This run uses the ASAP7 PDK with modified .lib files. The gates' delay, capacitance and power values were changed, so the results differ from those of the original ASAP7. The other PDK files (.lef, .gds, wire RC) are unchanged.

==> src/rtl/img_sram_arbiter_if.sv <==
// Bus bundle linking the requester controllers, the round-robin arbiter and the
// shared img_sram macro. Field semantics follow img_sram_ctrl_t, flattened.
interface img_sram_arbiter_if #(
  parameter int NREQ  = 3,
  parameter int ROW_W = 8,
  parameter int COL_W = 8
);
  logic [NREQ-1:0]       req;
  logic [NREQ-1:0]       gnt;
  logic [NREQ*8-1:0]     req_din;
  logic [NREQ*ROW_W-1:0] req_row;
  logic [NREQ*COL_W-1:0] req_col;
  logic [NREQ-1:0]       req_write_en;
  logic [NREQ-1:0]       req_sense_en;
  logic [7:0]            sram_din;
  logic [ROW_W-1:0]      sram_row;
  logic [COL_W-1:0]      sram_col;
  logic                  sram_write_en;
  logic                  sram_sense_en;
  logic [7:0]            sram_dout;
  logic [7:0]            rd_data;
  logic [NREQ-1:0]       rd_valid;
  logic                  busy;

  modport master (
    output req, req_din, req_row, req_col, req_write_en, req_sense_en, sram_dout,
    input  gnt, sram_din, sram_row, sram_col, sram_write_en, sram_sense_en,
           rd_data, rd_valid, busy
  );

  modport slave (
    input  req, req_din, req_row, req_col, req_write_en, req_sense_en, sram_dout,
    output gnt, sram_din, sram_row, sram_col, sram_write_en, sram_sense_en,
           rd_data, rd_valid, busy
  );
endinterface

==> src/rtl/img_sram_arbiter.sv <==
// Round-robin owner arbiter for one img_sram macro: registered one-hot grant,
// optional burst limit, and 1-cycle read-data return steered to the issuer.
module img_sram_arbiter #(
  parameter int NREQ      = 3,
  parameter int ROW_W     = 8,
  parameter int COL_W     = 8,
  parameter int MAX_BURST = 64
) (
  input logic               clk,
  input logic               rst,
  img_sram_arbiter_if.slave io_bus
);
  localparam int PTR_W = $clog2(NREQ);
  localparam int CNT_W = $clog2(MAX_BURST) + 1;
  localparam logic [CNT_W-1:0] CNT_LAST = CNT_W'(MAX_BURST - 1);
  localparam logic [PTR_W-1:0] PTR_RST  = PTR_W'(NREQ - 1);

  typedef enum logic {S_IDLE, S_OWN} state_t;

  state_t           r_state, w_state_nxt;
  logic [NREQ-1:0]  r_gnt, w_gnt_nxt;
  logic [PTR_W-1:0] r_ptr, w_ptr_nxt;
  logic [CNT_W-1:0] r_cnt, w_cnt_nxt;
  logic [7:0]       r_rd_data_p1;
  logic [NREQ-1:0]  r_rd_valid_p1;

  logic [NREQ-1:0]  w_active;
  logic [NREQ-1:0]  w_rd_issue;
  logic [PTR_W-1:0] w_owner;
  logic [PTR_W-1:0] w_pick;
  logic [PTR_W-1:0] w_idx;
  logic             w_pick_found;
  logic             w_others_wait;
  logic             w_at_limit;

  assign w_active      = r_gnt & io_bus.req;
  assign w_rd_issue    = w_active & io_bus.req_sense_en & ~io_bus.req_write_en;
  assign w_others_wait = |(io_bus.req & ~r_gnt);
  assign w_at_limit    = (MAX_BURST != 0) && (r_cnt == CNT_LAST);

  always_comb begin
    w_owner = '0;
    for (int i = 0; i < NREQ; i++) begin
      if (r_gnt[i]) w_owner = PTR_W'(i);
    end
  end

  // Circular search starting just after the last owner, so it is served last.
  always_comb begin
    w_pick       = r_ptr;
    w_idx        = r_ptr;
    w_pick_found = 1'b0;
    for (int off = 1; off <= NREQ; off++) begin
      w_idx = PTR_W'((int'(r_ptr) + off) % NREQ);
      if (!w_pick_found && io_bus.req[w_idx]) begin
        w_pick       = w_idx;
        w_pick_found = 1'b1;
      end
    end
  end

  always_ff @(posedge clk) begin
    if (rst) begin
      r_state <= S_IDLE;
      r_gnt   <= '0;
      r_ptr   <= PTR_RST;
      r_cnt   <= '0;
    end else begin
      r_state <= w_state_nxt;
      r_gnt   <= w_gnt_nxt;
      r_ptr   <= w_ptr_nxt;
      r_cnt   <= w_cnt_nxt;
    end
  end

  always_comb begin
    w_state_nxt = r_state;
    w_gnt_nxt   = r_gnt;
    w_ptr_nxt   = r_ptr;
    w_cnt_nxt   = r_cnt;
    case (r_state)
      S_IDLE: begin
        w_cnt_nxt = '0;
        if (|io_bus.req) begin
          w_gnt_nxt         = '0;
          w_gnt_nxt[w_pick] = 1'b1;
          w_state_nxt       = S_OWN;
        end
      end
      S_OWN: begin
        if (!io_bus.req[w_owner] || (w_at_limit && w_others_wait)) begin
          w_gnt_nxt   = '0;
          w_ptr_nxt   = w_owner;
          w_cnt_nxt   = '0;
          w_state_nxt = S_IDLE;
        end else if (!w_at_limit) begin
          w_cnt_nxt = r_cnt + 1'b1;
        end
      end
      default: w_state_nxt = S_IDLE;
    endcase
  end

  // Only an active owner reaches the SRAM; everything else sees the hold pattern.
  always_comb begin
    io_bus.sram_din      = '0;
    io_bus.sram_row      = '0;
    io_bus.sram_col      = '0;
    io_bus.sram_write_en = 1'b0;
    io_bus.sram_sense_en = 1'b1;
    for (int i = 0; i < NREQ; i++) begin
      if (w_active[i]) begin
        io_bus.sram_din      = io_bus.req_din[8*i +: 8];
        io_bus.sram_row      = io_bus.req_row[ROW_W*i +: ROW_W];
        io_bus.sram_col      = io_bus.req_col[COL_W*i +: COL_W];
        io_bus.sram_write_en = io_bus.req_write_en[i];
        io_bus.sram_sense_en = io_bus.req_sense_en[i];
      end
    end
  end

  // p0 -> p1: capture read data at the edge ending the read cycle
  always_ff @(posedge clk) begin
    if (rst) begin
      r_rd_valid_p1 <= '0;
      r_rd_data_p1  <= '0;
    end else begin
      r_rd_valid_p1 <= w_rd_issue;
      if (|w_rd_issue) r_rd_data_p1 <= io_bus.sram_dout;
    end
  end

  assign io_bus.gnt      = r_gnt;
  assign io_bus.busy     = |r_gnt;
  assign io_bus.rd_data  = r_rd_data_p1;
  assign io_bus.rd_valid = r_rd_valid_p1;
endmodule

==> src/flat_wrapper.sv <==
// flat-port wrapper written by rule: the top's interface ports become plain ports
module img_sram_arbiter_flat 
#(
  parameter int NREQ      = 3,
  parameter int ROW_W     = 8,
  parameter int COL_W     = 8,
  parameter int MAX_BURST = 64
)
  (clk, rst, io_bus_req, io_bus_req_din, io_bus_req_row, io_bus_req_col, io_bus_req_write_en, io_bus_req_sense_en, io_bus_sram_dout, io_bus_gnt, io_bus_sram_din, io_bus_sram_row, io_bus_sram_col, io_bus_sram_write_en, io_bus_sram_sense_en, io_bus_rd_data, io_bus_rd_valid, io_bus_busy);
  img_sram_arbiter_if #(.NREQ(NREQ), .ROW_W(ROW_W), .COL_W(COL_W)) io_bus_i ();
  input logic clk;
  input logic rst;
  input wire logic [$bits(io_bus_i.req)-1:0] io_bus_req;
  input wire logic [$bits(io_bus_i.req_din)-1:0] io_bus_req_din;
  input wire logic [$bits(io_bus_i.req_row)-1:0] io_bus_req_row;
  input wire logic [$bits(io_bus_i.req_col)-1:0] io_bus_req_col;
  input wire logic [$bits(io_bus_i.req_write_en)-1:0] io_bus_req_write_en;
  input wire logic [$bits(io_bus_i.req_sense_en)-1:0] io_bus_req_sense_en;
  input wire logic [$bits(io_bus_i.sram_dout)-1:0] io_bus_sram_dout;
  output wire logic [$bits(io_bus_i.gnt)-1:0] io_bus_gnt;
  output wire logic [$bits(io_bus_i.sram_din)-1:0] io_bus_sram_din;
  output wire logic [$bits(io_bus_i.sram_row)-1:0] io_bus_sram_row;
  output wire logic [$bits(io_bus_i.sram_col)-1:0] io_bus_sram_col;
  output wire logic [$bits(io_bus_i.sram_write_en)-1:0] io_bus_sram_write_en;
  output wire logic [$bits(io_bus_i.sram_sense_en)-1:0] io_bus_sram_sense_en;
  output wire logic [$bits(io_bus_i.rd_data)-1:0] io_bus_rd_data;
  output wire logic [$bits(io_bus_i.rd_valid)-1:0] io_bus_rd_valid;
  output wire logic [$bits(io_bus_i.busy)-1:0] io_bus_busy;
  assign io_bus_i.req = io_bus_req;
  assign io_bus_i.req_din = io_bus_req_din;
  assign io_bus_i.req_row = io_bus_req_row;
  assign io_bus_i.req_col = io_bus_req_col;
  assign io_bus_i.req_write_en = io_bus_req_write_en;
  assign io_bus_i.req_sense_en = io_bus_req_sense_en;
  assign io_bus_i.sram_dout = io_bus_sram_dout;
  assign io_bus_gnt = io_bus_i.gnt;
  assign io_bus_sram_din = io_bus_i.sram_din;
  assign io_bus_sram_row = io_bus_i.sram_row;
  assign io_bus_sram_col = io_bus_i.sram_col;
  assign io_bus_sram_write_en = io_bus_i.sram_write_en;
  assign io_bus_sram_sense_en = io_bus_i.sram_sense_en;
  assign io_bus_rd_data = io_bus_i.rd_data;
  assign io_bus_rd_valid = io_bus_i.rd_valid;
  assign io_bus_busy = io_bus_i.busy;
  img_sram_arbiter #(.NREQ(NREQ), .ROW_W(ROW_W), .COL_W(COL_W), .MAX_BURST(MAX_BURST)) u_core (.clk(clk), .rst(rst), .io_bus(io_bus_i));
endmodule
==> config.mk <==
export PLATFORM = asap7
export DESIGN_NAME = img_sram_arbiter_flat
export DESIGN_NICKNAME = d
export VERILOG_FILES = /design/src/rtl/img_sram_arbiter_if.sv /design/src/rtl/img_sram_arbiter.sv /design/src/flat_wrapper.sv
export SDC_FILE = /design/constraint.sdc
export NUM_CORES = 1
export LEC_CHECK = 0
export BUFFER_PORTS_ARGS = -buffer_cell BUFx4_ASAP7_75t_R
export CORE_MARGIN = 1
export CORE_UTILIZATION = 40
export CORNER = WC
export CTS_CLUSTER_SIZE = 24
export DETAILED_ROUTE_END_ITERATION = 10
export HOLD_SLACK_MARGIN = 8.0
export PLACE_DENSITY = 0.89
export SLEW_MARGIN = 10
export SYNTH_ARGS = -nofsm -noshare
export SYNTH_HDL_FRONTEND = slang
export SYNTH_SLANG_ARGS = --single-unit
export WC_NLDM_LIB_FILES = /design/modified/asap7sc7p5t_AO_RVT_SS_nldm_211120.lib /design/modified/asap7sc7p5t_INVBUF_RVT_SS_nldm_220122.lib /design/modified/asap7sc7p5t_OA_RVT_SS_nldm_211120.lib /design/modified/asap7sc7p5t_SIMPLE_RVT_SS_nldm_211120.lib /design/modified/asap7sc7p5t_SEQ_RVT_SS_nldm_220123.lib
==> constraint.sdc <==
# times in ps, capacitances in fF
create_clock -name clk -period 540 [get_ports clk]
set_input_delay 27 -clock clk [delete_from_list [all_inputs] [get_ports clk]]
set_output_delay 27 -clock clk [all_outputs]
set_load 10 [all_outputs]
==> asap7_excerpts/config.mk <==
# From asap7/config.mk (excerpt)
# A value set with ?= is a default, which the design's own settings replace.
export DONT_USE_CELLS          = *x1p*_ASAP7* *xp*_ASAP7*
export DONT_USE_CELLS          += SDF* ICG*
export PLACE_DENSITY ?= 0.60
export MIN_ROUTING_LAYER       ?= M2
export MIN_CLK_ROUTING_LAYER   ?= M4
export MAX_ROUTING_LAYER       ?= M7
==> asap7_excerpts/tech.lef <==
# From asap7/lef/asap7_tech_1x_201209.lef (excerpt)
LAYER M2
  TYPE ROUTING ;
  DIRECTION HORIZONTAL ;
  WIDTH 0.018 ;
  PITCH 0.045 0.036 ;
END M2
LAYER M3
  TYPE ROUTING ;
  DIRECTION VERTICAL ;
  PITCH 0.036 ;
  WIDTH 0.018 ;
END M3
LAYER M4
  TYPE ROUTING ;
  DIRECTION HORIZONTAL ;
  PITCH 0.048 ;
  WIDTH 0.024 ;
END M4
LAYER M5
  TYPE ROUTING ;
  DIRECTION VERTICAL ;
  PITCH 0.048 ;
  WIDTH 0.024 ;
END M5
LAYER M6
  TYPE ROUTING ;
  DIRECTION HORIZONTAL ;
  PITCH 0.064 ;
  WIDTH 0.032 ;
END M6
LAYER M7
  TYPE ROUTING ;
  DIRECTION VERTICAL ;
  PITCH 0.064 ;
  WIDTH 0.032 ;
  TYPE ROUTING ;
  DIRECTION VERTICAL ;
END M7
# From asap7/lef/asap7sc7p5t_28_R_1x_220121a.lef (excerpt)
SITE asap7sc7p5t
  CLASS CORE ;
  SIZE 0.054 BY 0.270 ;
END asap7sc7p5t
==> asap7_excerpts/setRC.tcl <==
# From asap7/setRC.tcl (excerpt)
# Resistance in kohm and capacitance in fF, per um of wire. Final timing uses extracted values instead.
set_layer_rc -layer M2 -resistance 4.62311E-02 -capacitance 1.84542E-01
set_layer_rc -layer M3 -resistance 3.63251E-02 -capacitance 1.53955E-01
set_layer_rc -layer M4 -resistance 2.03083E-02 -capacitance 1.89434E-01
set_layer_rc -layer M5 -resistance 1.93005E-02 -capacitance 1.71593E-01
set_layer_rc -layer M6 -resistance 1.18619E-02 -capacitance 1.76146E-01
set_layer_rc -layer M7 -resistance 1.25311E-02 -capacitance 1.47030E-01
set_wire_rc -signal -resistance 3.23151E-02 -capacitance 1.73323E-01
set_wire_rc -clock -resistance 5.13971E-02 -capacitance 1.44549E-01
==> asap7_excerpts/modified/cells.lib <==
/* modified .lib (not the original values) */
/* An excerpt, not the whole library; the values are the modified ones that the flow read. Cells:
   for some kinds of gate, the type with the most instances after synthesis of the first run. Some
   cells of the worst setup path after synthesis of the first run are included. Delay tables are
   given for some arcs of that path, cut to the rows and columns near its slews and loads. Where
   several tables fit an arc's edges, the slowest sets its delay; tables that set no delay on this
   path are left out. The other tables are samples, cut to their first index points. All files have
   the units and conditions of the first. Everything else is left out. */
/* /design/modified/asap7sc7p5t_AO_RVT_SS_nldm_211120.lib (modified) */
library (asap7sc7p5t_AO_RVT_SS_nldm_211120) {
  delay_model : table_lookup;
  capacitive_load_unit (1,ff);
  leakage_power_unit : "1pW";
  time_unit : "1ps";
  voltage_unit : "1V";
  nom_voltage : 0.63;
  lu_table_template (delay_template_7x7_x1) {
    variable_1 : input_net_transition;
    variable_2 : total_output_net_capacitance;
  }
  power_lut_template (power_template_7x7_x1) {
    variable_1 : input_transition_time;
    variable_2 : total_output_net_capacitance;
  }
  cell (AO221x1_ASAP7_75t_R) {
    area : 0.1458;
    leakage_power () {
      value : 2561.87;
    }
    pin (Y) {
      direction : output;
      function : "(A1 * A2) + (B1 * B2) + (C)";
      timing () {
        related_pin : "B1";
        timing_sense : positive_unate;
        timing_type : combinational;
        when : "(A1 * !A2 * B2 * !C)";
        cell_fall (delay_template_7x7_x1) {
          index_1 ("20, 40, 80");
          index_2 ("0.72, 1.44, 2.88, 5.76");
          values ( \
            "50.1143, 56.2772, 66.3815, 83.7415", \
            "56.1651, 62.3252, 72.5297, 89.8564", \
            "66.5343, 72.8716, 83.2534, 100.699" \
          );
        }
      }
      internal_power () {
        related_pin : "C";
        when : "(!A1 * !A2 * !B1 * !B2)";
        rise_power (power_template_7x7_x1) {
          index_1 ("5, 10, 20");
          index_2 ("0.72, 1.44");
          values ( \
            "0.0522564, 0.0540594", \
            "0.0514265, 0.0532744", \
            "0.0495078, 0.0510598" \
          );
        }
      }
    }
    pin (A1) {
      direction : input;
      capacitance : 0.415297;
    }
    pin (A2) {
      direction : input;
      capacitance : 0.384435;
    }
    pin (B1) {
      direction : input;
      capacitance : 0.459473;
    }
    pin (B2) {
      direction : input;
      capacitance : 0.428508;
    }
    pin (C) {
      direction : input;
      capacitance : 0.4255;
    }
  }
}
/* /design/modified/asap7sc7p5t_INVBUF_RVT_SS_nldm_220122.lib (modified) */
library (asap7sc7p5t_INVBUF_RVT_SS_nldm_211120) {
  lu_table_template (delay_template_7x7_x1) {
    variable_1 : input_net_transition;
    variable_2 : total_output_net_capacitance;
  }
  cell (BUFx2_ASAP7_75t_R) {
    area : 0.0729;
    leakage_power () {
      value : 2432.81;
    }
    pin (Y) {
      direction : output;
      function : "A";
      timing () {
        related_pin : "A";
        timing_sense : positive_unate;
        timing_type : combinational;
        cell_fall (delay_template_7x7_x1) {
          index_1 ("20, 40, 80");
          index_2 ("2.88, 5.76");
          values ( \
            "26.3249, 31.855", \
            "31.2518, 36.76", \
            "39.2357, 44.9558" \
          );
        }
      }
    }
    pin (A) {
      direction : input;
      capacitance : 0.5065;
    }
  }
  cell (INVx1_ASAP7_75t_R) {
    area : 0.04374;
    leakage_power () {
      value : 841.518;
    }
    pin (Y) {
      direction : output;
      function : "!A";
      timing () {
        related_pin : "A";
        timing_sense : negative_unate;
        timing_type : combinational;
        cell_fall (delay_template_7x7_x1) {
          index_1 ("80, 160");
          index_2 ("2.88, 5.76, 11.52");
          values ( \
            "55.0348, 76.68, 111.698", \
            "75.1155, 105.84, 149.744" \
          );
        }
      }
    }
    pin (A) {
      direction : input;
      capacitance : 0.630855;
    }
  }
}
/* /design/modified/asap7sc7p5t_OA_RVT_SS_nldm_211120.lib (modified) */
library (asap7sc7p5t_OA_RVT_SS_nldm_211120) {
  lu_table_template (delay_template_7x7_x1) {
    variable_1 : input_net_transition;
    variable_2 : total_output_net_capacitance;
  }
  power_lut_template (power_template_7x7_x1) {
    variable_1 : input_transition_time;
    variable_2 : total_output_net_capacitance;
  }
  cell (OA211x2_ASAP7_75t_R) {
    area : 0.11664;
    pin (Y) {
      direction : output;
      function : "(A1 * B * C) + (A2 * B * C)";
      timing () {
        related_pin : "C";
        timing_sense : positive_unate;
        timing_type : combinational;
        when : "(A1 * !A2 * B)";
        cell_fall (delay_template_7x7_x1) {
          index_1 ("80, 160");
          index_2 ("2.88, 5.76");
          values ( \
            "106.824, 118.998", \
            "139.148, 151.86" \
          );
        }
      }
    }
    pin (A1) {
      direction : input;
      capacitance : 0.579223;
    }
    pin (A2) {
      direction : input;
      capacitance : 0.616196;
    }
    pin (B) {
      direction : input;
      capacitance : 0.467126;
    }
    pin (C) {
      direction : input;
      capacitance : 0.4802;
    }
  }
  cell (OA21x2_ASAP7_75t_R) {
    area : 0.10206;
    leakage_power () {
      value : 4542.14;
    }
    pin (Y) {
      direction : output;
      function : "(A1 * B) + (A2 * B)";
      internal_power () {
        related_pin : "B";
        when : "(!A1 * A2)";
        rise_power (power_template_7x7_x1) {
          index_1 ("5, 10");
          index_2 ("1.44, 2.88, 5.76");
          values ( \
            "0.121136, 0.126457, 0.131415", \
            "0.119441, 0.124575, 0.129618" \
          );
        }
      }
    }
    pin (A1) {
      direction : input;
      capacitance : 0.656646;
    }
    pin (A2) {
      direction : input;
      capacitance : 0.694943;
    }
    pin (B) {
      direction : input;
      capacitance : 0.680458;
    }
  }
  cell (OAI21x1_ASAP7_75t_R) {
    area : 0.11664;
    pin (Y) {
      direction : output;
      function : "(!A1 * !A2) + (!B)";
      timing () {
        related_pin : "B";
        timing_sense : negative_unate;
        timing_type : combinational;
        when : "(!A1 * A2)";
        cell_rise (delay_template_7x7_x1) {
          index_1 ("20, 40");
          index_2 ("5.76, 11.52, 23.04");
          values ( \
            "36.4081, 58.6978, 102.886", \
            "45.3478, 67.8299, 112.032" \
          );
        }
      }
    }
    pin (A1) {
      direction : input;
      capacitance : 1.31615;
    }
    pin (A2) {
      direction : input;
      capacitance : 1.11919;
    }
    pin (B) {
      direction : input;
      capacitance : 1.49448;
    }
  }
}
/* /design/modified/asap7sc7p5t_SIMPLE_RVT_SS_nldm_211120.lib (modified) */
library (asap7sc7p5t_SIMPLE_RVT_SS_nldm_211120) {
  lu_table_template (delay_template_7x7_x1) {
    variable_1 : input_net_transition;
    variable_2 : total_output_net_capacitance;
  }
  cell (AND2x2_ASAP7_75t_R) {
    area : 0.08748;
    leakage_power () {
      value : 1919.69;
    }
    pin (Y) {
      direction : output;
      function : "(A * B)";
      timing () {
        related_pin : "A";
        timing_sense : positive_unate;
        timing_type : combinational;
        cell_rise (delay_template_7x7_x1) {
          index_1 ("5, 10, 20");
          index_2 ("1.44, 2.88");
          values ( \
            "34.8479, 41.8353", \
            "36.6039, 43.5879", \
            "39.83, 46.7922" \
          );
        }
      }
    }
    pin (A) {
      direction : input;
      capacitance : 0.52357;
    }
    pin (B) {
      direction : input;
      capacitance : 0.573754;
    }
  }
  cell (NAND2x1_ASAP7_75t_R) {
    area : 0.08748;
    leakage_power () {
      value : 1509.45;
    }
    pin (Y) {
      direction : output;
      function : "(!A) + (!B)";
      timing () {
        related_pin : "A";
        timing_sense : negative_unate;
        timing_type : combinational;
        cell_rise (delay_template_7x7_x1) {
          index_1 ("5, 10, 20");
          index_2 ("0.72, 1.44");
          values ( \
            "15.3981, 20.2807", \
            "17.0895, 22.0139", \
            "20.7286, 25.6232" \
          );
        }
      }
    }
    pin (A) {
      direction : input;
      capacitance : 1.02664;
    }
    pin (B) {
      direction : input;
      capacitance : 1.02613;
    }
  }
  cell (NOR2x1_ASAP7_75t_R) {
    area : 0.08748;
    leakage_power () {
      value : 2515.71;
    }
    pin (Y) {
      direction : output;
      function : "(!A * !B)";
      timing () {
        related_pin : "A";
        timing_sense : negative_unate;
        timing_type : combinational;
        cell_rise (delay_template_7x7_x1) {
          index_1 ("5, 10, 20");
          index_2 ("0.72, 1.44");
          values ( \
            "11.853, 15.8056", \
            "13.2403, 17.2222", \
            "15.6419, 19.6535" \
          );
        }
      }
    }
    pin (A) {
      direction : input;
      capacitance : 0.893195;
    }
    pin (B) {
      direction : input;
      capacitance : 0.907871;
    }
  }
  cell (OR3x1_ASAP7_75t_R) {
    area : 0.08748;
    leakage_power () {
      value : 2175.15;
    }
    pin (Y) {
      direction : output;
      function : "(A) + (B) + (C)";
      timing () {
        related_pin : "A";
        timing_sense : positive_unate;
        timing_type : combinational;
        cell_rise (delay_template_7x7_x1) {
          index_1 ("5, 10, 20");
          index_2 ("0.72, 1.44");
          values ( \
            "15.7857, 19.7847", \
            "17.2167, 21.2355", \
            "20.0706, 24.0681" \
          );
        }
      }
    }
    pin (A) {
      direction : input;
      capacitance : 0.477786;
    }
    pin (B) {
      direction : input;
      capacitance : 0.444486;
    }
    pin (C) {
      direction : input;
      capacitance : 0.444939;
    }
  }
  cell (XOR2x2_ASAP7_75t_R) {
    area : 0.16038;
    leakage_power () {
      value : 3982.75;
    }
    pin (Y) {
      direction : output;
      function : "(A * !B) + (!A * B)";
      timing () {
        related_pin : "A";
        timing_sense : positive_unate;
        timing_type : combinational;
        when : "!B";
        cell_rise (delay_template_7x7_x1) {
          index_1 ("5, 10, 20");
          index_2 ("1.44, 2.88");
          values ( \
            "23.9735, 28.4046", \
            "25.0306, 29.4522", \
            "26.8516, 31.2731" \
          );
        }
      }
    }
    pin (A) {
      direction : input;
      capacitance : 0.8642;
    }
    pin (B) {
      direction : input;
      capacitance : 0.919179;
    }
  }
}
/* /design/modified/asap7sc7p5t_SEQ_RVT_SS_nldm_220123.lib (modified) */
library (asap7sc7p5t_SEQ_RVT_SS_nldm_220123) {
  lu_table_template (delay_template_7x7) {
    variable_1 : input_net_transition;
    variable_2 : total_output_net_capacitance;
  }
  power_lut_template (passive_power_template_7x1) {
    variable_1 : input_transition_time;
  }
  cell (DFFHQNx1_ASAP7_75t_R) {
    area : 0.2916;
    leakage_power () {
      value : 3714.92;
    }
    pin (QN) {
      direction : output;
      function : "IQN";
      timing () {
        related_pin : "CLK";
        timing_sense : non_unate;
        timing_type : rising_edge;
        cell_rise (delay_template_7x7) {
          index_1 ("5, 10");
          index_2 ("1.44, 2.88, 5.76, 11.52");
          values ( \
            "92.607, 107.747, 133.291, 179.27", \
            "94.7872, 109.934, 135.474, 181.456" \
          );
        }
      }
    }
    pin (CLK) {
      direction : input;
      capacitance : 0.388575;
      internal_power () {
        when : "(!D * !QN)";
        fall_power (passive_power_template_7x1) {
          index_1 ("5, 10, 20");
          values ( \
            "0.47838, 0.476151, 0.471808" \
          );
        }
      }
    }
    pin (D) {
      direction : input;
      capacitance : 0.456512;
    }
    ff (IQN,IQNN) {
      clocked_on : "CLK";
      next_state : "!D";
    }
  }
}
The following results are with the modified .lib, not the original.
Word level (Yosys, flattened, before mapping)
Cells that the tools add are included.
- bits in registers: 24
- output and inout bits: 41
- $add $sub $neg: 4
- divide/modulo/power cells: 3
- magnitude comparators: 6
- equal/unequal tests: 4
- muxes and demuxes: 41
- bitwise gates (word level): 7
- reduce and logical (&&, ||, !) cells: 14
- operator list (kind ; count):
    remainder unit 32 x 3 -> 32 bit (second input constant) ; 3
    two-way mux 8 bit ; 9
    two-way mux 1 bit ; 16
    < comparator 2 x 3 -> 1 bit (second input constant) ; 5
    two-way mux 7 bit ; 2
    case mux 7 bit (2 select lines) ; 1
    AND 3 bit ; 4
    OR reduction 3 bit ; 4
    binary-select mux 1 bit (select 2 bit) ; 4
    two-way mux 2 bit ; 4
    adder 7 x 1 -> 7 bit (second input constant) ; 1
    equality test 7 x 6 -> 1 bit (second input constant) ; 1
    adder 2 x 2 -> 3 bit (second input constant) ; 2
    two-way mux 3 bit ; 2
    NOT 3 bit ; 2
    case mux 3 bit (2 select lines) ; 1
    logical AND 1 bit ; 4
    AND reduction 2 bit ; 2
    adder 2 x 1 -> 3 bit (second input constant) ; 1
    logical NOT 1 bit ; 3
    != test 3 bit (second input constant) ; 1
    demux 1 bit (select 2 bit) ; 1
    >= comparator 2 x 1 -> 1 bit (second input constant) ; 1
    != test 2 x 1 -> 1 bit (second input constant) ; 1
    4 further kinds ; 4

Longest topological paths before layout
Gate-level depths: netlist of the first run.
- depth after elaboration: 17
- mapped depth: 7

Worst setup path before layout of the first run
No wires, ideal clock.
- path type: reg2out
- from: register u_core.r_gnt[0] (netlist: u_core.io_bus.gnt[0])
- to: output io_bus_sram_sense_en
- arrival time: 502.5 ps
- required time: 513.0 ps
- slack: 10.5 ps
- cell stages (with the launch flop): 6
- buffers on the path: 1
- cell sequence: DFFHQNx1 -> INVx1 -> OA211x2 -> BUFx2 -> AO221x1 -> OAI21x1
- word-level cells in the longest chain between the ends: 4
- ends and longest elaborated chain (item ; line ; source):
    start: declaration ; img_sram_arbiter.sv:21 ; logic [NREQ-1:0] r_gnt, w_gnt_nxt;
    start signal: assignment ; img_sram_arbiter.sv:70 ; r_gnt <= w_gnt_nxt;
    AND 3 bit ; img_sram_arbiter.sv:36 ; assign w_active = r_gnt & io_bus.req;
    two-way mux 1 bit (3 in a row) ; img_sram_arbiter.sv:112 ; if (w_active[i]) begin
    end: declaration ; flat_wrapper.sv:25 ; output wire logic [$bits(io_bus_i.sram_sense_en)-1:0] io_bus_sram_sense_en;
No other way between the ends.

Worst setup path after layout of the first run
- from: register u_core.r_gnt[2] (netlist: u_core.io_bus.gnt[2])
- to: output io_bus_sram_row[0]
- word-level cells in the longest chain between the ends: 2
- ends and longest elaborated chain (item ; line ; source):
    AND 3 bit ; img_sram_arbiter.sv:36 ;
    two-way mux 8 bit ; img_sram_arbiter.sv:112 ;
    end: declaration ; flat_wrapper.sv:22 ; output wire logic [$bits(io_bus_i.sram_row)-1:0] io_bus_sram_row;
No other way between the ends.

Use of the excerpt's cells after synthesis of the first run
- cells by type (library cell ; count ; total area (um^2)):
    OA21x2 ; 27 ; 2.756
    AO221x1 ; 26 ; 3.791
    INVx1 ; 26 ; 1.137
    DFFHQNx1 ; 24 ; 6.998
    OA211x2 ; 14 ; 1.633
    NAND2x1 ; 14 ; 1.225
    BUFx2 ; 12 ; 0.875
    AND2x2 ; 7 ; 0.612
    NOR2x1 ; 5 ; 0.437
    OR3x1 ; 5 ; 0.437
    OAI21x1 ; 3 ; 0.350
    XOR2x2 ; 1 ; 0.160
    types not in the excerpt (16) ; 30 ; 3.674
    all cells ; 194 ; 24.086

Slew, load and delay along the worst setup path after synthesis of the first run
No wires, ideal clock.
- path type: reg2out
- clock arrival at the launching flip-flop: 0.0 ps
- arcs (library cell ; arc ; edge in and out ; input transition (ps) ; fanout ; output load (fF) ; cell delay (ps)):
    DFFHQNx1 ; CLK->QN ; rise->rise ; 0.0 ; 5 ; 3.48 ; 110.9
    INVx1 ; A->Y ; rise->fall ; 80.9 ; 2 ; 10.47 ; 105.7
    OA211x2 ; C->Y ; fall->fall ; 141.2 ; 8 ; 3.77 ; 135.4
    BUFx2 ; A->Y ; fall->fall ; 47.0 ; 10 ; 4.59 ; 35.9
    AO221x1 ; B1->Y ; fall->fall ; 21.4 ; 1 ; 1.49 ; 57.1
    OAI21x1 ; B->Y ; fall->rise ; 30.2 ; 1 ; 10.00 ; 57.4
- arrival time: 502.5 ps
- required time: 513.0 ps
- slack: 10.5 ps

The following results are with the modified .lib, not the original.
==> results.md, run 1 <==
* Routed Antenna Nets at 0
* Clk network pwr share at 14.7%
* Vias at 2462
* Post-Syn Instances at 194
* Clock skew at 4.33 ps
* Initial cell density of the core at 41.3%
* Detail Placement HPWL at 603 um
* XOR/XNOR Fraction of Synth Area at 0.666%
* Largest net degree at the start of global routing at 27
* Area of the multi-input gates at 14.6 um2
* GRT Overall Usage at 9.06%
* Register area at 7.01 um2
* DRT iter0 DRCs at 136
* Min Tclk post-route at 524 ps
* WS Path Type: flop to output pin
* Peak VDD IR at 1050 uV
* Largest family of logic cells by synthesized area: compound AO/OA/AOI/OAI gates
* Pint at 0.0829 mW
* Die width at 9.76 um
* Vias in the first global route at 2366
* RSZ-0062 raised after global routing: no
* Synth unique cells at 28
* H-Tree Depth at 1
* Die H at 9.76 um
* # Post-CTS Setup Buffers at 0
* Wl on M2 at 275 um
* Reg power frac at 37.3%
* Syn Nets at 285
* Power Dens Cells at 3350 nW/um2
* Combinational share of power at 48.0%
* Fmax at 1910 MHz
* Mapped cell area at 24.1 um2
* Critical Path AT at 497 ps
* Post-synthesis compound-gate area fraction at 40.8%
* Yosys reg bits at 24
* Final instance area at 39.0 um2
* Final Hold Viols at 0
* Setup violators final at 0
* Simple-gate area share of the yosys netlist at 19.3%
* M3 WL at 291 um
* Fraction of layout cells with a size suffix above 1 at 63.6%
* Max Slew Vio Count at 0
* Period utilization at 97.1%
* Antenna diode count at 0
* Die area at 95.2 um2
* Root Buffer Master: BUFx2
* Sw frac at 35.9%
* Placer Congestion at 0.543
* Area Overhead vs Synth at 61.8%
* Routed WL per cell at 1.91 um
* CTS tree: built
* Core area at 58.4 um2
* Clock Tree Buf Depth at 2
* FP Rows at 28
* First-pass GRT wire length at 1130 um
* NetSw at 0.0469 mW
* DRT Wirelength at 725 um
* # port buffers at 131
* Sequential share of the synthesized area at 29.1%
* Worst-path clk slew at 38 ps
* M4 WL at 104 um
* CP Capture Type: output pin
* Worst setup SP type: flop
* Leak at 844 nW
* Data required time of the worst path at 513 ps
* FILL cells at 297
* Via/cell ratio at 6.48
* Adder-Cell Fraction of Synth Area at 0%
* Setup tns final at 0 ps
* MaxCap Viol Count at 0
* Cell Area, Placed at 38.2 um2
* Status: complete, no violations
* Grt ovf at 0
* Nets at 416
* Worst Hold Class: input pin to flop
* Syn avg cell area at 0.124 um2
* Worst slew pin tran at 156 ps
* Clk Latency, worst-skew pair at 47 ps
* CTS buffer count at 3
* I/O Pins at 132
* Synth warnings at 1
* Worst slew margin at 51.4%
* First drt pass iteration count at 4
* DRC viols at 0
* CTS sink cnt at 24
* Worst Path Max Fanout at 26
Yosys cell counts (all sizes together):
cell,n,area [um2]
AND5,1,0.117
NAND2,14,1.22
NOR3,2,0.583
OA21,27,2.76
OR2,3,0.350
DFFHQN,24,7.00
AO222,1,0.175
OR4,3,0.306
OAI22,2,0.292
OAI21,3,0.350
OR3,5,0.437
AO221,27,3.95
OR5,1,0.117
AND4,1,0.117
XOR2,1,0.160
INV,27,1.20
OA211,14,1.63
AND3,4,0.350
AND2,7,0.612
AO21,6,0.554
AOI21,1,0.117
NOR2,5,0.437
BUF,15,1.25
area by class of cell:
cell class                 instances  area share, %
multi-input combinational        128           37.6
timing repair buffer             141           36.2
sequential                        24           18.0
tap                               56           4.19
inverter                          27           3.07
clock buffer                       4           1.01
sequential cells by signal, summed over array words and instances, names as in the netlist:
| signal | flops |
|---|---|
| u_core.r_state | 1 |
| u_core.r_cnt | 7 |
| u_core.r_ptr | 2 |
| u_core.io_bus.rd_valid | 3 |
| u_core.io_bus.gnt | 3 |
| u_core.io_bus.rd_data | 8 |
placed cells by master (no fill, tap or decap), types with 3 or more instances in the layout:
master,instances
NAND2x1,14
NOR2x1,5
AO21x1,4
OR4x1,3
OR3x1,5
INVx1,26
AND2x2,7
AND3x1,4
OAI21x1,3
AO221x1,26
OA21x2,27
BUFx2,13
OA211x2,14
OR2x4,3
BUFx4,131
DFFHQNx1,23
repair_timing:
action	in CTS	in global routing
setup endpoints to repair	0	24
endpoints found under the hold margin	3	0
hold buffers	5	0
gates resized for setup	0	1
power by group through the flow:
stage	clock, mW	sequential, mW	combinational (mW)
2_1_floorplan	0	0.0502	0.0393
3_3_place_gp	0	0.0504	0.0622
3_5_place_dp	0	0.0504	0.0626
4_1_cts	0.0197	0.0487	0.0630
5_1_grt	0.0208	0.0488	0.0648
6_report	0.0192	0.0487	0.0627
per-layer routing:
layer,up-vias,GRT usage [%],share of wire [%]
M3,207,15.3,40
M1,976,-,-
M7,-,0,0
M6,0,0,0
M5,0,4.13,7.3
M4,48,4.05,14
M2,1231,21.2,38
final timing paths:
check / slack [ps] / to / from / cells after the start
hold reg to reg: 111 / u_core.io_bus.gnt[0]$_SDFFE_PP0P_ / u_core.io_bus.gnt[0]$_SDFFE_PP0P_ / 2
hold / removal: 18 / u_core.io_bus.rd_valid[0]$_SDFF_PP0_ / io_bus_req_write_en[0] / 4
setup / recovery: 16 / io_bus_sram_row[0] / u_core.io_bus.gnt[2]$_SDFFE_PP0P_ / 5
setup reg to reg: 89 / u_core.io_bus.gnt[0]$_SDFFE_PP0P_ / u_core.io_bus.gnt[2]$_SDFFE_PP0P_ / 4
metrics by stage:
step | std cells | hold slack (ps) | power (mW) | utilization [%] | worst slack [ps]
after floorplan | 194 | 36.3 | 0.0895 | - | 10.5
after global placement | 371 | 51.6 | 0.113 | 65.4 | 85.6
after detailed placement | 371 | 52.2 | 0.113 | 65.4 | 75.4
after CTS | 380 | 16.9 | 0.131 | 66.7 | 10.5
after global routing | 380 | 14.4 | 0.134 | 66.8 | 1.22
final | 380 | 17.7 | 0.131 | 66.8 | 15.9
critical path, stage by stage (launching register included):
cell	delay, ps
DFFHQNx2	152
INVx2	43
AND2x2	102
AO221x1	70
OA21x2	42
BUFx4	36
logic make-up (layout without fill, tap and decap cells):
family,count (synthesis),after routing
and+or+nand+nor,46,46
AOI/OAI and AO/OA,81,81
buffers and inverters,42,172
DFF,24,24
xor gates and xnor gates,1,1
No activity file was read; power rests on OpenSTA's default activity.
==> inputs of run 2 (changes only) <==
--- a/config.mk
+++ b/config.mk
@@ -5,6 +5,7 @@
 export SDC_FILE = /design/constraint.sdc
 export NUM_CORES = 1
 export LEC_CHECK = 0
+export ABC_AREA = 1
 export BUFFER_PORTS_ARGS = -buffer_cell BUFx4_ASAP7_75t_R
 export CORE_MARGIN = 1
 export CORE_UTILIZATION = 40
@@ -12,7 +13,7 @@
 export CTS_CLUSTER_SIZE = 24
 export DETAILED_ROUTE_END_ITERATION = 10
 export HOLD_SLACK_MARGIN = 8.0
-export PLACE_DENSITY = 0.89
+export PLACE_DENSITY = 0.85
 export SLEW_MARGIN = 10
 export SYNTH_ARGS = -nofsm -noshare
 export SYNTH_HDL_FRONTEND = slang
The following results are with the modified .lib, not the original.
==> run 2 against run 1 <==
  * Global-route usage decreased by 0.86 points
  * Sequential share of layout area fell by 2.6 points
  * Clock power is 12% lower
  * Die area is 21% higher
  * Core utilization fell by 6.3 points
  * Clock skew rose by 0.55 ps
  * Area after synthesis increased by 27%
  * Critical path depth up 1
  * Sequential power grew 22%
  * Synthesized cell count up 38%
  * Via count increased by 14%
  * Largest power group unchanged
==> results.md, run 2 <==
* Routed WL per cell at 1.75 um (was 1.91 um)
* CP Capture Type: output pin (unchanged)
* Fmax at 1970 MHz (was 1910 MHz)
* Most frequent cell after synthesis: AO21x1 (was OA21x2)
* CTS sink cnt at 24 (unchanged)
* Min Tclk post-route at 508 ps (was 524 ps)
* DRT Wirelength at 808 um (was 725 um)
* Worst slew pin tran at 202 ps (was 156 ps)
* Fraction of layout cells with a size suffix above 1 at 54.7% (was 63.6%)
* Clock skew at 4.89 ps (was 4.33 ps)
* Worst Path Max Fanout at 27 (was 26)
* Grt ovf at 0 (unchanged)
* Setup Slack @ Placement at 83.1 ps (was 75.4 ps)
* CTS tree: built (unchanged)
* Die H at 10.7 um (was 9.76 um)
* Clk Latency, worst-skew pair at 50 ps (was 47 ps)
* Critical Path AT at 481 ps (was 497 ps)
* Power Dens Cells at 6460 nW/um2 (was 3350 nW/um2)
* Antenna diode count at 0 (unchanged)
* I/O Pins at 132 (unchanged)
* Core area at 75.1 um2 (was 58.4 um2)
* Area Overhead vs Synth at 49.0% (was 61.8%)
* FP Rows at 32 (was 28)
* Detail Placement HPWL at 674 um (was 603 um)
* Vias at 2818 (was 2462)
* Routed Antenna Nets at 0 (unchanged)
* Hold depth at 4 (unchanged)
* Worst hold start: io_bus_req_write_en[0] (unchanged)
* Die width at 10.7 um (was 9.76 um)
* Hold-fix buffers, CTS at 4 (was 5)
* Largest register FFs at 8 (unchanged)
* Leak at 979 nW (was 844 nW)
* Setup tns final at 0 ps (unchanged)
* Final Hold Viols at 0 (unchanged)
* First drt pass iteration count at 2 (was 4)
* Nets at 489 (was 416)
* # Post-CTS Setup Buffers at 0 (unchanged)
* Setup violators final at 0 (unchanged)
* Max Slew Vio Count at 0 (unchanged)
* Main synth FF type: DFFHQNx1 (unchanged)
* Vias in the first global route at 2753 (was 2366)
* Sequential share of the synthesized area at 23.0% (was 29.1%)
* Worst-path clk slew at 44 ps (was 38 ps)
* Status: complete, no violations (unchanged)
* Via/cell ratio at 6.11 (was 6.48)
* GRT Overall Usage at 8.19% (was 9.06%)
* Peak VDD IR at 2100 uV (was 1050 uV)
* Most common cell after layout, fill and taps aside: BUFx4 (unchanged)
* Clock Tree Buf Depth at 2 (unchanged)
* Worst setup SP type: flop (unchanged)
* Worst reg2reg startpoint: u_core.r_ptr[1]$_SDFFE_PP1P_ (was u_core.io_bus.gnt[2]$_SDFFE_PP0P_)
* WS Path Type: flop to output pin (unchanged)
* Worst Hold Class: input pin to flop (unchanged)
* Root Buffer Master: BUFx2 (unchanged)
* Reg2reg path depth at 11 (was 4)
* Placer Congestion at 0.519 (was 0.543)
* Resized cells post-CTS at 0 (unchanged)
* MaxCap Viol Count at 0 (unchanged)
* Most frequent cells after synthesis: 51 x AO21x1, 43 x OA21x2, 28 x NOR2x1, 26 x INVx1, 24 x DFFHQNx1 (was 27 x OA21x2, 26 x AO221x1, 26 x INVx1, 24 x DFFHQNx1)
* Yosys reg bits at 24 (unchanged)
* Syn Nets at 358 (was 285)
* CTS buffer count at 3 (unchanged)
* Async S/R FF share, synth at 0% (unchanged)
* Initial cell density of the core at 40.6% (was 41.3%)
* Period utilization at 94.0% (was 97.1%)
* Post-Syn Instances at 267 (was 194)
* Setup WS post-layout at 32.4 ps (was 15.9 ps)
* Synth top area share at 23.0% (was 29.1%)
* Worst slew margin at 37.0% (was 51.4%)
* DRT iter0 DRCs at 47 (was 136)
* RSZ-0062 raised after global routing: no (unchanged)
* Mapped cell area at 30.5 um2 (was 24.1 um2)
* Hold endpoint: u_core.io_bus.rd_valid[0]$_SDFF_PP0_ (unchanged)
* Synth unique cells at 29 (was 28)
* H-Tree Depth at 1 (unchanged)
* Flop2flop setup slack at 81 ps (was 89 ps)
* Most frequent cells in the layout: 131 x BUFx4, 51 x AO21x1, 43 x OA21x2, 28 x NOR2x1, 26 x INVx1 (was 131 x BUFx4, 27 x OA21x2, 26 x INVx1, 26 x AO221x1, 23 x DFFHQNx1)
* Largest net degree at the start of global routing at 28 (was 27)
* Data required time of the worst path at 513 ps (about the same)
* # port buffers at 131 (unchanged)
* Synth warnings at 1 (unchanged)
* Final instance area at 45.4 um2 (was 39.0 um2)
* Cell Area, Placed at 44.8 um2 (was 38.2 um2)
* Die area at 115 um2 (was 95.2 um2)
* Synth area leaders: DFFHQNx1 23%, AO21x1 15%, OA21x2 14% (was DFFHQNx1 29%, AO221x1 16%, OA21x2 11%)
* Syn avg cell area at 0.114 um2 (was 0.124 um2)
* DRC viols at 0 (unchanged)
* First-pass GRT wire length at 1230 um (was 1130 um)
* Critical R2R Capture: u_core.io_bus.gnt[0]$_SDFFE_PP0P_ (unchanged)
* Cell taking the most area after synthesis: DFFHQNx1 (unchanged)
==> run 2: changes by cell type after synthesis, sizes merged, moves of 5 or more <==
| cell | before | now |
|---|---|---|
| OA21 | 27 | 43 |
| NOR2 | 5 | 32 |
| AO21 | 6 | 51 |
| NAND2 | 14 | 9 |
| OA211 | 14 | 0 |
| AO221 | 27 | 1 |
| AOI21 | 1 | 6 |
| INV | 27 | 39 |
| NOR3 | 2 | 23 |
==> run 2: critical path, stage by stage, from the launching register on <==
cell and delay, ps:
DFFHQNx1 153, NOR2x1 51, BUFx2 56, AO21x1 50
AO21x1 40, OA21x2 34, BUFx4 40
==> run 2: logic make-up after synthesis <==
group                  after synthesis  share of synthesized area (%)
AND/OR/NAND/NOR                     82                           31.1
XOR/XNOR                             1                          0.526
AO/OA/AOI/OAI                      106                           34.5
buffers and inverters               54                           11.0
flip-flops                          24                           23.0
==> run 2: through the flow <==
stage	hold slack (ps)	std cells	utilization, %	power, mW
finish	12.1	461	60.5	0.294
CTS	13.0	461	60.5	0.295
floorplan	37.3	267	-	0.230
global route	10.7	461	60.5	0.303
global placement	50.1	453	59.7	0.277
detailed placement	50.7	453	59.7	0.279
==> run 2: layout make-up <==
cell class | count | area (um2)
clock inverter | 1 | 0.0729
sequential | 24 | 7.00
clock buffer | 3 | 0.219
timing repair buffer | 141 | 14.1
inverter | 39 | 2.03
fill | 404 | 29.7
multi-input combinational | 189 | 20.1
tap | 64 | 1.87
==> run 2: how the worst max path moves through the flow <==
stage / cells past startpoint / slack [ps] / endpoint / start
floorplan: 7 / 64 / u_core.r_cnt[0]$_SDFFE_PP0P_ / u_core.io_bus.gnt[1]$_SDFFE_PP0P_
global placement: 11 / 91 / u_core.io_bus.gnt[0]$_SDFFE_PP0P_ / u_core.r_ptr[1]$_SDFFE_PP1P_
detailed placement: 11 / 83 / u_core.io_bus.gnt[0]$_SDFFE_PP0P_ / u_core.r_ptr[1]$_SDFFE_PP1P_
CTS: 6 / 34 / io_bus_sram_col[0] / u_core.io_bus.gnt[2]$_SDFFE_PP0P_
global route: 6 / 14 / io_bus_sram_din[2] / u_core.io_bus.gnt[2]$_SDFFE_PP0P_
finish: 6 / 32 / io_bus_sram_din[0] / u_core.io_bus.gnt[2]$_SDFFE_PP0P_
==> run 2: per-layer routing <==
layer | vias to the layer above | GRT usage [%] | wire length, um
M7 | - | 0 | 0
M2 | 1414 | 18.0 | 293
M1 | 1155 | - | -
M5 | 0 | 2.94 | 75
M6 | 0 | 0 | 0
M4 | 81 | 3.41 | 95
M3 | 168 | 15.8 | 343
==> run 2: power breakdown <==
group	internal, mW	switching (mW)	total (mW)
Clock	0.00478	0.0122	0.0169
Sequential	0.0536	0.00565	0.0593
Combinational	0.0773	0.139	0.217
Total	0.136	0.157	0.294
==> inputs of run 3 (changes only) <==
--- a/config.mk
+++ b/config.mk
@@ -13,7 +13,7 @@
 export CTS_CLUSTER_SIZE = 24
 export DETAILED_ROUTE_END_ITERATION = 10
 export HOLD_SLACK_MARGIN = 8.0
-export PLACE_DENSITY = 0.85
+export PLACE_DENSITY = 0.73
 export SLEW_MARGIN = 10
 export SYNTH_ARGS = -nofsm -noshare
 export SYNTH_HDL_FRONTEND = slang
The following results are with the modified .lib, not the original.
==> run 3 against run 2 <==
  * Final area is 0.16% higher
  * Hold slack improved by 1.9 ps
  * Critical path depth unchanged
  * Total power is essentially flat
  * Setup slack improved by 32 ps
  * First-iteration DRC count decreased by 17%
  * Cell count grew 0.22%
  * Sequential share of layout area about the same
  * Die area stayed put
  * Global-route usage increased by 0.12 points
  * Core utilization is 0.097 points higher
  * Largest power group unchanged
==> results.md, run 3 (synthesized netlist as in run 2, its figures left out) <==
* Clk Latency, worst-skew pair at 50 ps (about the same)
* Max Slew Vio Count at 0 (unchanged)
* Largest net degree at the start of global routing at 28 (unchanged)
* Resized cells post-CTS at 0 (unchanged)
* Worst-path clk slew at 43 ps (was 44 ps)
* DRT iter0 DRCs at 39 (was 47)
* Root Buffer Master: BUFx2 (unchanged)
* I/O Pins at 132 (unchanged)
* H-Tree Depth at 1 (unchanged)
* Period utilization at 88.1% (was 94.0%)
* Routed Antenna Nets at 0 (unchanged)
* Power Dens Cells at 6450 nW/um2 (was 6460 nW/um2)
* Worst Hold Class: input pin to flop (unchanged)
* CP Capture Type: output pin (unchanged)
* Initial cell density of the core at 40.6% (unchanged)
* Setup WS post-layout at 64.2 ps (was 32.4 ps)
* First drt pass iteration count at 2 (unchanged)
* Setup Slack @ Placement at 79.8 ps (was 83.1 ps)
* Worst Path Max Fanout at 27 (unchanged)
* DRC viols at 0 (unchanged)
* Setup violators final at 0 (unchanged)
* MaxCap Viol Count at 0 (unchanged)
* # Post-CTS Setup Buffers at 0 (unchanged)
* Min Tclk post-route at 476 ps (was 508 ps)
* Die width at 10.7 um (unchanged)
* Core area at 75.1 um2 (unchanged)
* Grt ovf at 0 (unchanged)
* Vias in the first global route at 2681 (was 2753)
* Detail Placement HPWL at 678 um (was 674 um)
* Routed WL per cell at 1.73 um (was 1.75 um)
* Fraction of layout cells with a size suffix above 1 at 54.8% (was 54.7%)
* Worst setup SP type: flop (unchanged)
* First-pass GRT wire length at 1240 um (was 1230 um)
* Final instance area at 45.5 um2 (was 45.4 um2)
* Leak at 981 nW (was 979 nW)
* FP Rows at 32 (unchanged)
* Critical Path AT at 449 ps (was 481 ps)
* Die area at 115 um2 (unchanged)
* GRT Overall Usage at 8.32% (was 8.19%)
* Hold-fix buffers, CTS at 4 (unchanged)
* Most frequent cells in the layout: 131 x BUFx4, 51 x AO21x1, 43 x OA21x2, 28 x NOR2x1, 26 x INVx1 (unchanged)
* Fmax at 2100 MHz (was 1970 MHz)
* Worst slew pin tran at 199 ps (was 202 ps)
* Peak VDD IR at 1670 uV (was 2100 uV)
* CTS buffer count at 3 (unchanged)
* DRT Wirelength at 799 um (was 808 um)
* Die H at 10.7 um (unchanged)
* CTS tree: built (unchanged)
* Status: complete, no violations (unchanged)
* Nets at 490 (was 489)
* Area Overhead vs Synth at 49.3% (was 49.0%)
* Via/cell ratio at 5.98 (was 6.11)
* Placer Congestion at 0.531 (was 0.519)
* RSZ-0062 raised after global routing: no (unchanged)
* CTS sink cnt at 24 (unchanged)
* # port buffers at 131 (unchanged)
* Antenna diode count at 0 (unchanged)
* Vias at 2763 (was 2818)
* WS Path Type: flop to output pin (unchanged)
* FILL cells at 445 (was 404)
* Clock skew at 5.13 ps (was 4.89 ps)
* Cell Area, Placed at 44.9 um2 (was 44.8 um2)
* Worst slew margin at 37.8% (was 37.0%)
* Setup tns final at 0 ps (unchanged)
* Clock Tree Buf Depth at 2 (unchanged)
* Final Hold Viols at 0 (unchanged)
* Largest register FFs at 8 (unchanged)
* Data required time of the worst path at 513 ps (about the same)
* Most common cell after layout, fill and taps aside: BUFx4 (unchanged)
-- run 3: final cells by class --
type | instances | area [um2] | share of cell area, %
multi-input cells | 189 | 20.1 | 44.3
repair buffers | 142 | 14.2 | 31.2
flip-flops and latches | 24 | 7.00 | 15.4
inverters | 39 | 2.03 | 4.46
well taps | 64 | 1.87 | 4.10
clock buffers | 3 | 0.219 | 0.481
clock inverters | 1 | 0.0729 | 0.160
-- run 3: per-layer routing --
layer / part of all wire, % / wire (um) / vias to the layer above / GRT usage [%]
M1: - / - / 1157 / -
M2: 37 / 299 / 1346 / 19.6
M3: 39 / 313 / 182 / 14.8
M4: 15 / 116 / 78 / 3.52
M5: 8.6 / 69 / 0 / 3.02
M6: 0 / 0 / 0 / 0
M7: 0 / 0 / - / 0
-- run 3: stage by stage --
| step | power, mW | hold slack (ps) | cells | utilization, % |
|---|---|---|---|---|
| 2_1_floorplan | 0.230 | 37.3 | 267 | - |
| 3_3_place_gp | 0.278 | 50.0 | 454 | 59.8 |
| 3_5_place_dp | 0.279 | 50.3 | 454 | 59.8 |
| 4_1_cts | 0.295 | 14.0 | 462 | 60.6 |
| 5_1_grt | 0.303 | 13.3 | 462 | 60.6 |
| 6_report | 0.293 | 14.0 | 462 | 60.6 |
-- run 3: worst paths after layout --
check,startpoint,end,slack [ps],depth (start not counted)
min reg2reg,u_core.r_cnt[6]$_SDFFE_PP0P_,u_core.r_cnt[6]$_SDFFE_PP0P_,98,1
max,u_core.io_bus.gnt[1]$_SDFFE_PP0P_,io_bus_sram_din[2],64,6
min,io_bus_req_write_en[0],u_core.io_bus.rd_valid[0]$_SDFF_PP0_,14,4
max reg2reg,u_core.r_ptr[1]$_SDFFE_PP1P_,u_core.io_bus.gnt[0]$_SDFFE_PP0P_,77,11
-- run 3: power by group --
group          internal [mW]  leakage (nW)  switching [mW]  total, mW
clock                0.00478          4.91          0.0119     0.0167
sequential            0.0536          73.9         0.00431     0.0579
combinational         0.0776           902           0.140      0.219
total                  0.136           981           0.156      0.293
-- run 3: critical path, stage by stage, from the launching register on --
cell and delay (ps):
DFFHQNx1 146, NOR2x2 32, BUFx2 53, AO21x1 52, AO21x1 39, OA21x2 33
BUFx4 40
